==> src/rtl/rx_pll_phase_ctrl.sv <==
// rx_pll_phase_ctrl: sequences DRP phase/inversion updates of the RX user-clock PLL per command.
module rx_pll_phase_ctrl #(
  parameter int CLK0_HIGH    = 2,
  parameter int CLK0_LOW     = 2,
  parameter int CLK1_HIGH    = 4,
  parameter int CLK1_LOW     = 4,
  parameter int RST_CYCLES   = 16,
  parameter int DRP_TIMEOUT  = 64,
  parameter int LOCK_TIMEOUT = 65535
) (
  input  logic        drpclk,
  input  logic        reset_in,
  input  logic        cmd_valid,
  output logic        cmd_ready,
  input  logic [8:0]  cmd_phase0,
  input  logic [8:0]  cmd_phase1,
  input  logic [1:0]  cmd_inv,
  output logic        pll_reset_out,
  output logic        drpen,
  output logic        drpwe,
  output logic [6:0]  drpaddr,
  output logic [15:0] drpdi,
  input  logic        drprdy,
  input  logic        rx_active_in,
  output logic        inv_rxusrclk,
  output logic        inv_rxusrclk2,
  output logic        busy,
  output logic        done,
  output logic        err_drp,
  output logic        err_lock
);
  typedef enum logic [2:0] {IDLE, RST_HOLD, WR, WAIT_RDY, RELEASE, WAIT_LOCK, APPLY_INV, FINISH} state_t;
  localparam logic [5:0] H0 = 6'(CLK0_HIGH);
  localparam logic [5:0] L0 = 6'(CLK0_LOW);
  localparam logic [5:0] H1 = 6'(CLK1_HIGH);
  localparam logic [5:0] L1 = 6'(CLK1_LOW);
  state_t state_q, state_d;
  logic [16:0] tmr_q, tmr_d;
  logic [1:0]  idx_q, idx_d;
  logic [8:0]  ph0_q, ph0_d, ph1_q, ph1_d;
  logic [1:0]  inv_tgt_q, inv_tgt_d, inv_q, inv_d;
  logic [6:0]  addr_q, addr_d;
  logic [15:0] di_q, di_d;
  logic        err_drp_q, err_drp_d, err_lock_q, err_lock_d;
  (* ASYNC_REG = "TRUE" *) logic act_m_q;
  (* ASYNC_REG = "TRUE" *) logic act_s_q;

  function automatic logic [15:0] img(logic [1:0] i, logic [8:0] p0, logic [8:0] p1);
    logic [8:0] p;
    p = i[1] ? p1 : p0;
    return i[0] ? {10'b0, p[5:0]} : {p[8:6], 1'b0, i[1] ? H1 : H0, i[1] ? L1 : L0};
  endfunction

  always_comb begin
    state_d    = state_q;
    tmr_d      = tmr_q;
    idx_d      = idx_q;
    ph0_d      = ph0_q;
    ph1_d      = ph1_q;
    inv_tgt_d  = inv_tgt_q;
    inv_d      = inv_q;
    addr_d     = addr_q;
    di_d       = di_q;
    err_drp_d  = err_drp_q;
    err_lock_d = err_lock_q;
    case (state_q)
      IDLE: if (cmd_valid) begin
        ph0_d      = cmd_phase0;
        ph1_d      = cmd_phase1;
        inv_tgt_d  = cmd_inv;
        err_drp_d  = 1'b0;
        err_lock_d = 1'b0;
        tmr_d      = '0;
        idx_d      = '0;
        state_d    = RST_HOLD;
      end
      RST_HOLD: if (tmr_q == 17'(RST_CYCLES - 1)) begin
        tmr_d   = '0;
        state_d = WR;
      end else tmr_d = tmr_q + 17'd1;
      WR: begin
        tmr_d   = '0;
        state_d = WAIT_RDY;
      end
      WAIT_RDY: if (drprdy) begin
        idx_d   = idx_q + 2'd1;
        state_d = (idx_q == 2'd3) ? RELEASE : WR;
      end else if (tmr_q == 17'(DRP_TIMEOUT - 1)) begin
        err_drp_d = 1'b1;
        state_d   = FINISH;
      end else tmr_d = tmr_q + 17'd1;
      RELEASE: begin
        tmr_d   = '0;
        state_d = WAIT_LOCK;
      end
      // the first four cycles ignore active_s, which may still hold the pre-reset value
      WAIT_LOCK: if (tmr_q < 17'd4) tmr_d = tmr_q + 17'd1;
      else if (act_s_q) begin
        inv_d   = inv_tgt_q;
        state_d = APPLY_INV;
      end else if (tmr_q == 17'(LOCK_TIMEOUT + 3)) begin
        err_lock_d = 1'b1;
        state_d    = FINISH;
      end else tmr_d = tmr_q + 17'd1;
      APPLY_INV: state_d = FINISH;
      FINISH:    state_d = IDLE;
      default:   state_d = IDLE;
    endcase
    if (state_d == WR) begin
      addr_d = {5'b00010, idx_d};
      di_d   = img(idx_d, ph0_d, ph1_d);
    end
  end

  always_ff @(posedge drpclk) begin
    if (reset_in) begin
      state_q    <= IDLE;
      tmr_q      <= '0;
      idx_q      <= '0;
      ph0_q      <= '0;
      ph1_q      <= '0;
      inv_tgt_q  <= '0;
      inv_q      <= '0;
      addr_q     <= '0;
      di_q       <= '0;
      err_drp_q  <= 1'b0;
      err_lock_q <= 1'b0;
      act_m_q    <= 1'b0;
      act_s_q    <= 1'b0;
    end else begin
      state_q    <= state_d;
      tmr_q      <= tmr_d;
      idx_q      <= idx_d;
      ph0_q      <= ph0_d;
      ph1_q      <= ph1_d;
      inv_tgt_q  <= inv_tgt_d;
      inv_q      <= inv_d;
      addr_q     <= addr_d;
      di_q       <= di_d;
      err_drp_q  <= err_drp_d;
      err_lock_q <= err_lock_d;
      act_m_q    <= rx_active_in;
      act_s_q    <= act_m_q;
    end
  end

  assign cmd_ready     = state_q == IDLE;
  assign busy          = state_q != IDLE;
  assign done          = state_q == FINISH;
  assign drpen         = state_q == WR;
  assign drpwe         = drpen;
  assign pll_reset_out = state_q inside {RST_HOLD, WR, WAIT_RDY};
  assign drpaddr       = addr_q;
  assign drpdi         = di_q;
  assign inv_rxusrclk  = inv_q[0];
  assign inv_rxusrclk2 = inv_q[1];
  assign err_drp       = err_drp_q;
  assign err_lock      = err_lock_q;
endmodule
==> config.mk <==
export PLATFORM = asap7
export DESIGN_NAME = rx_pll_phase_ctrl
export DESIGN_NICKNAME = d
export VERILOG_FILES = /design/src/rtl/rx_pll_phase_ctrl.sv
export SDC_FILE = /design/constraint.sdc
export NUM_CORES = 1
export LEC_CHECK = 0
export ABC_AREA = 1
export BUFFER_PORTS_ARGS = -buffer_cell BUFx4_ASAP7_75t_R
export CORE_ASPECT_RATIO = 1.75
export CORE_MARGIN = 1.5
export CORE_UTILIZATION = 55
export CORNER = BC
export DETAILED_ROUTE_END_ITERATION = 10
export PLACE_DENSITY = 0.89
export SLEW_MARGIN = 30
export SYNTH_ARGS = -nofsm -noshare
export SYNTH_HDL_FRONTEND = slang
export SYNTH_SLANG_ARGS = --single-unit
==> constraint.sdc <==
# times in ps, capacitances in fF
create_clock -name drpclk -period 379 [get_ports drpclk]
set_input_delay 37.9 -clock drpclk [delete_from_list [all_inputs] [get_ports drpclk]]
set_output_delay 37.9 -clock drpclk [all_outputs]
set_load 0.5 [all_outputs]
==> results.json, run 1 <==
{
  "holdPathStages": 2,
  "dieArea_sq_um": 174,
  "final-setup-viol-count": 0,
  "tightest_slew_ps": 136,
  "ys_warn_count": 1,
  "ys_seq_area_frac": 0.323,
  "cp_num_buf_inv": 2,
  "slew_violations": 0,
  "htree_levels": 3,
  "detailedPlace.worstSlack_ps": 84.6,
  "clockBufferDepth": 2,
  "synth_adder_area_share": 0,
  "path_cells": "NOR2x2 > NAND2x2 > INVx3 > NAND2x2 > AND3x4 > OAI21x1 > NOR2x2 > INVx4 > NOR2x1 > NOR3x1",
  "gp_congestion": 0.531,
  "fmax_mhz": 3440,
  "path_clk_slew_ps": 16,
  "ctsResizeCount": 0,
  "numCtsBuffers": 9,
  "grt_max_degree": 39,
  "cp-start-kind": "register",
  "cts_tree": "done",
  "layout_commonest_cell": "DFFHQNx1",
  "dr.pass1.iters": 4,
  "nets": 516,
  "grt.overflow.total": 0,
  "m2_usage": 0.127,
  "clk_latency_ps": 46,
  "reg2reg_depth": 10,
  "drt_iter0_drc": 86,
  "io_pins": 58,
  "path_class": "reg2reg",
  "grt_use_m4": 0.0255,
  "maxCapViolCount": 0,
  "ys_ff_latch": 62,
  "drive_above_1_share": 0.304,
  "rows": 49,
  "finalClockSkew_ps": 2.78,
  "fp.dieH_microns": 16.4,
  "wl_per_cell_microns": 1.65,
  "top_usage_layer": "M3",
  "hold_class": "in2reg",
  "synth_comb_area_leader": "simple AND/OR/NAND/NOR gates",
  "syn_inst": 454,
  "fin_util": 0.628,
  "cts_setup_buffers": 0,
  "reg2reg_slack_ps": 88,
  "rsz0062_at_grt": "no",
  "diodes": 0,
  "crit_family": "simple AND/OR/NAND/NOR gates",
  "slowest_delay_ps": 68,
  "hold_buffers": 0,
  "syn_to_final_growth_pct": 12.9,
  "use_m3": 0.168,
  "cp.required_ps": 424,
  "fin_tns_setup_ps": 0,
  "layout_common_cells": "DFFHQNx1 (62), NOR2x1 (59), BUFx4 (57), NAND2x1 (53), INVx1 (44)",
  "via_per_inst": 5.96,
  "clkSinkCount": 62,
  "synthSimpleGateAreaFrac": 0.353,
  "synth-compound-area-share": 0.203,
  "status": "finished clean",
  "fp.coreArea_sq_um": 101,
  "first_global_vias": 3636,
  "worstPathMaxFanout": 15,
  "hpwl_microns": 778,
  "vias": 3541,
  "cp.depth": 10,
  "arrival_ps": 336,
  "fin_crit_sh": 0.767,
  "leakagePower_uw": 0.0407,
  "grt_pass1_wl_mm": 1.63,
  "cp-end-kind": "register",
  "post-route-min-period_ps": 291,
  "synth_area_sq_um": 56.0,
  "synth.avg_cell_area_sq_um": 0.123,
  "globalRouteTotalUtil": 0.0728,
  "cts-root-buf": "BUFx4",
  "drt_wl_total_microns": 981,
  "pwr_density_cell_nw_per_um2": 8580,
  "slew_headroom": 0.575,
  "hold_viol": 0,
  "setup_ws_ps": 88.1,
  "hold_slack_ps": 8.66,
  "synth.distinct_cells": 29,
  "synth_xor_area_frac": 0.0258,
  "route.detailed.drc": 0,
  "initial_utilization": 0.556,
  "die_w_microns": 10.6,
  "ir_drop_mv": 2.33,
  "cpMaxStageDelayCell": "DFFHQNx1",
  "detail-route-antenna-nets": 0,
  "port_buffers": 48
}
-- cell usage after synthesis (all sizes together) --
master,instances,area share
AND3,7,0.013
INV,50,0.042
BUF,32,0.053
OA211,5,0.010
AND4,1,0.0018
OAI21,24,0.050
NAND3,8,0.023
XOR2,6,0.017
AND2,20,0.031
OR2,6,0.0094
TIELO,1,0.00078
NAND2,77,0.15
AOI21,42,0.087
DFFHQN,62,0.32
OR4,9,0.016
NOR3,1,0.0029
AO21,27,0.042
OA21,7,0.013
XNOR2,3,0.0086
NOR2,66,0.11
-- worst reg2reg max path, stage by stage, from the launching register on --
cell and delay (ps):
DFFHQNx1 68, NOR2x2 24, NAND2x2 22, INVx3 12
NAND2x2 11, AND3x4 20, OAI21x1 26, NOR2x2 41
INVx4 35, NOR2x1 19, NOR3x1 13
-- registers in the layout, indices dropped and copies added, names as in the netlist --
name / count
tmr_q: 17
drpdi: 11
ph0_q: 9
ph1_q: 9
drpaddr: 3
state_q: 3
idx_q: 2
inv_q: 2
inv_tgt_q: 2
act_m_q: 1
act_s_q: 1
err_drp: 1
err_lock: 1
-- routing by layer --
layer,vias to the layer above,routed length [microns],part of all wire
M1,1493,-,-
M5,0,45,0.046
M3,137,554,0.56
M4,42,65,0.066
M7,-,0,0
M6,0,0,0
M2,1869,316,0.32
-- per-stage QoR --
stage	cells	power [uW]	cell area (sq um)
after floorplan	462	333	56.4
after global placement	578	340	61.3
after detailed placement	578	341	61.3
after CTS	594	544	63.3
after global routing	594	555	63.3
final	594	543	63.3
-- report_power, final --
| part | total, uW | internal, uW | switching (uW) |
|---|---|---|---|
| registers | 260 | 255 | 5.26 |
| logic | 72.1 | 29.0 | 43.0 |
| clock network | 210 | 118 | 91.7 |
| total | 543 | 403 | 140 |
-- final cells by class --
| cell class | count | area, sq um |
|---|---|---|
| tie | 9 | 0.394 |
| timing repair buffer | 50 | 5.07 |
| clock buffer | 15 | 1.85 |
| inverter | 50 | 2.35 |
| multi-input combinational | 309 | 32.6 |
| tap | 98 | 2.86 |
| sequential | 62 | 18.1 |
| fill | 542 | 37.5 |
| clock inverter | 1 | 0.0729 |
-- cells by family after synthesis --
logic type / after synthesis
compound gates: 105
simple gates: 195
other cells: 1
flops: 62
buf+inv: 82
xor+xnor: 9
-- worst paths after layout --
check / start / end
setup / recovery: state_q[0] / tmr_q[2]
hold reg to reg: act_m_q / act_s_q
setup reg to reg: state_q[0] / tmr_q[2]
hold / removal: rx_active_in / act_m_q
(Power assumes the default switching activity.)
==> run 2: changes to the inputs <==
--- a/config.mk
+++ b/config.mk
@@ -5,11 +5,11 @@
 export SDC_FILE = /design/constraint.sdc
 export NUM_CORES = 1
 export LEC_CHECK = 0
-export ABC_AREA = 1
+export ABC_AREA = 0
 export BUFFER_PORTS_ARGS = -buffer_cell BUFx4_ASAP7_75t_R
 export CORE_ASPECT_RATIO = 1.75
 export CORE_MARGIN = 1.5
-export CORE_UTILIZATION = 55
+export CORE_UTILIZATION = 52
 export CORNER = BC
 export DETAILED_ROUTE_END_ITERATION = 10
 export PLACE_DENSITY = 0.89
==> constraint.sdc (replaced) <==
# times in ps, capacitances in fF
create_clock -name drpclk -period 250 [get_ports drpclk]
set_input_delay 25 -clock drpclk [delete_from_list [all_inputs] [get_ports drpclk]]
set_output_delay 25 -clock drpclk [all_outputs]
set_load 0.5 [all_outputs]
==> run 2 against run 1 <==
Critical path type unchanged. Sequential power rose by 52%. Worst hold slack got worse by 4.2 ps. Synthesized area fell by 7.4%. Count of clock-buffer cells in the layout did not move. Sequential share of layout area rose by 1.3 points. Synthesized cell count fell by 9.3%. Critical path depth fell by 3. Critical endpoint is now drpdi[1]. Flip-flop and latch count did not move. First-iteration DRC count fell by 21%. Via count rose by 4.6%. Highest routed layer unchanged. Power rose by 45%. Register-to-register slack got worse by 80 ps.
==> results.json, run 2 <==
{
  "status": "finished clean",
  "use_m3": 0.167,
  "grt_pass1_wl_mm": 1.63,
  "io_pins": 58,
  "grt.overflow.total": 0,
  "maxCapViolCount": 0,
  "fin_tns_setup_ps": 0,
  "ff_latch_area_sq_um": 18.1,
  "cp.required_ps": 282,
  "yosys-top-cells-count": "DFFHQNx1 (62), INVx1 (56), OR2x2 (27)",
  "finalClockSkew_ps": 2.65,
  "port_buffers": 48,
  "fp.coreArea_sq_um": 97.3,
  "grt_use_m4": 0.0222,
  "worstPathMaxFanout": 10,
  "initial_utilization": 0.533,
  "hold_viol": 0,
  "ys_warn_count": 1,
  "cp_num_buf_inv": 1,
  "nets": 491,
  "die_w_microns": 10.6,
  "async_flop_share": 0,
  "rows": 48,
  "globalRouteTotalUtil": 0.0724,
  "via_per_inst": 6.54,
  "top_usage_layer": "M3",
  "cpMaxStageDelayCell": "DFFHQNx1",
  "syn_to_final_growth_pct": 16.7,
  "synthTopCellsByArea": "DFFHQNx1 (35%), OA211x2 (5.2%), INVx1 (4.7%)",
  "numCtsBuffers": 9,
  "ys_ff_latch": 62,
  "synth_top_area_frac": 0.349,
  "synth.avg_cell_area_sq_um": 0.126,
  "drt_iter0_drc": 68,
  "post-route-min-period_ps": 242,
  "slew_headroom": 0.784,
  "m2_usage": 0.131,
  "cts_tree": "done",
  "largest_register_ffs": 17,
  "regMostFlops": "tmr_q",
  "ys_seq_area_frac": 0.349,
  "wl_per_cell_microns": 1.73,
  "synth_most_common_cell": "DFFHQNx1",
  "path_cells": "AND3x1 > AND4x2 > NOR3x2 > OR4x2 > BUFx3 > AND5x1 > AOI211x1",
  "path_class": "reg2reg",
  "drt_wl_total_microns": 979,
  "slowest_delay_ps": 55,
  "synth_top_flop_cell": "DFFHQNx1",
  "drive_above_1_share": 0.438,
  "post_dp_cell_area_sq_um": 58.9,
  "tightest_slew_ps": 69.3,
  "fmax_mhz": 4130,
  "holdPathStages": 2,
  "first_global_vias": 3613,
  "syn_inst": 412,
  "detail-route-antenna-nets": 0,
  "layout_common_cells": "DFFHQNx1 (62), BUFx4 (57), INVx1 (56), OR2x2 (27)",
  "crit_family": "simple AND/OR/NAND/NOR gates",
  "layout_commonest_cell": "DFFHQNx1",
  "cp.depth": 7,
  "cts-root-buf": "BUFx4",
  "grt_max_degree": 25,
  "fin_crit_sh": 0.969,
  "htree_levels": 3,
  "dr.pass1.iters": 4,
  "fin_area_sq_um": 60.6,
  "leakagePower_uw": 0.0403,
  "synth_area_sq_um": 51.9,
  "vias": 3703,
  "hold_class": "in2reg",
  "fp.dieH_microns": 16.2,
  "ir_drop_mv": 3.02,
  "cp-start-kind": "register",
  "pwr_density_cell_nw_per_um2": 13000,
  "diodes": 0,
  "final.fill_count": 522,
  "route.detailed.drc": 0,
  "yosysTopAreaCell": "DFFHQNx1",
  "clkSinkCount": 62,
  "gp_congestion": 0.557,
  "slew_violations": 0,
  "clk_latency_ps": 45,
  "synth.distinct_cells": 43,
  "reg2reg_depth": 7,
  "hpwl_microns": 783,
  "multi_input_area_sq_um": 27.7,
  "clockBufferDepth": 2,
  "final-setup-viol-count": 0,
  "arrival_ps": 274,
  "path_clk_slew_ps": 15,
  "rsz0062_at_grt": "no",
  "cp-end-kind": "register",
  "dieArea_sq_um": 171
}
[run 2: cell count changes in the layout (fill, tap and decap cells not counted), sizes merged, moves of 15 or more]
cell   delta
NAND2    -63
NOR2     -42
OR2      +21
BUF      +25
OA211    +18
AND4     +17
AOI21    -35
OAI21    -16
AND3     +15
[run 2: cell families (layout without fill, tap and decap cells)]
kind of cell | count (synthesis) | after routing | share of synthesized area
AOI/OAI and AO/OA | 88 | 88 | 0.220
xor gates and xnor gates | 1 | 1 | 0.00309
adders and majority gates | 1 | 1 | 0.00253
buffers and inverters | 97 | 147 | 0.116
DFF | 62 | 62 | 0.349
other | 1 | 9 | 0.000843
and+or+nand+nor | 162 | 162 | 0.309
[run 2: layout make-up]
class / count / share of cell area
Multi-Input combinational cell: 252 / 0.458
Sequential cell: 62 / 0.299
Tap cell: 96 / 0.0462
Inverter: 57 / 0.0414
Tie cell: 9 / 0.00650
Clock buffer: 15 / 0.0265
Timing Repair Buffer: 75 / 0.123
[run 2: where the power goes]
group	leakage, uW	internal [uW]	switching, uW	total, uW
Clock	0.00122	147	125	271
Sequential	0.0101	389	5.70	394
Combinational	0.0289	65.5	56.9	122
Total	0.0403	601	187	788
[run 2: timing repair]
action | 4_1_cts | 5_1_grt
hold buffers | 1 | 0
setup buffers | 0 | 0
hold endpoints to repair | 1 | 0
resized for setup | 0 | 0
[run 2: worst paths after layout]
check,end,startpoint,slack [ps]
worst max-delay path,drpdi[1],tmr_q[6],8
worst min-delay path,inv_tgt_q[1],cmd_inv[1],4
worst max register to register,drpdi[1],tmr_q[6],8
worst min register to register,act_s_q,act_m_q,34
[run 2: layer usage]
metal / wire (microns) / share of wire / vias to the layer above
M7: 0 / 0 / -
M6: 0 / 0 / 0
M5: 41 / 0.042 / 0
M4: 69 / 0.070 / 49
M3: 548 / 0.56 / 191
M2: 320 / 0.33 / 1949
M1: - / - / 1514
[run 2: through the flow]
stage	utilization	setup WS (ps)	instances	total power (uW)	hold slack (ps)
after floorplan	-	5.26	420	507	27.2
after global placement	0.605	12.5	550	526	33.1
after detailed placement	0.605	10.5	550	528	34.3
after CTS	0.622	11.3	566	790	2.94
after global routing	0.622	2.38	566	808	1.43
final	0.622	7.84	566	788	4.46
[run 2: worst register-to-register path, stage delays in order (launching register included)]
cell and delay (ps):
DFFHQNx1 55, AND3x1 25, AND4x2 31, NOR3x2 19, OR4x2 43, BUFx3 25
AND5x1 20, AOI211x1 10
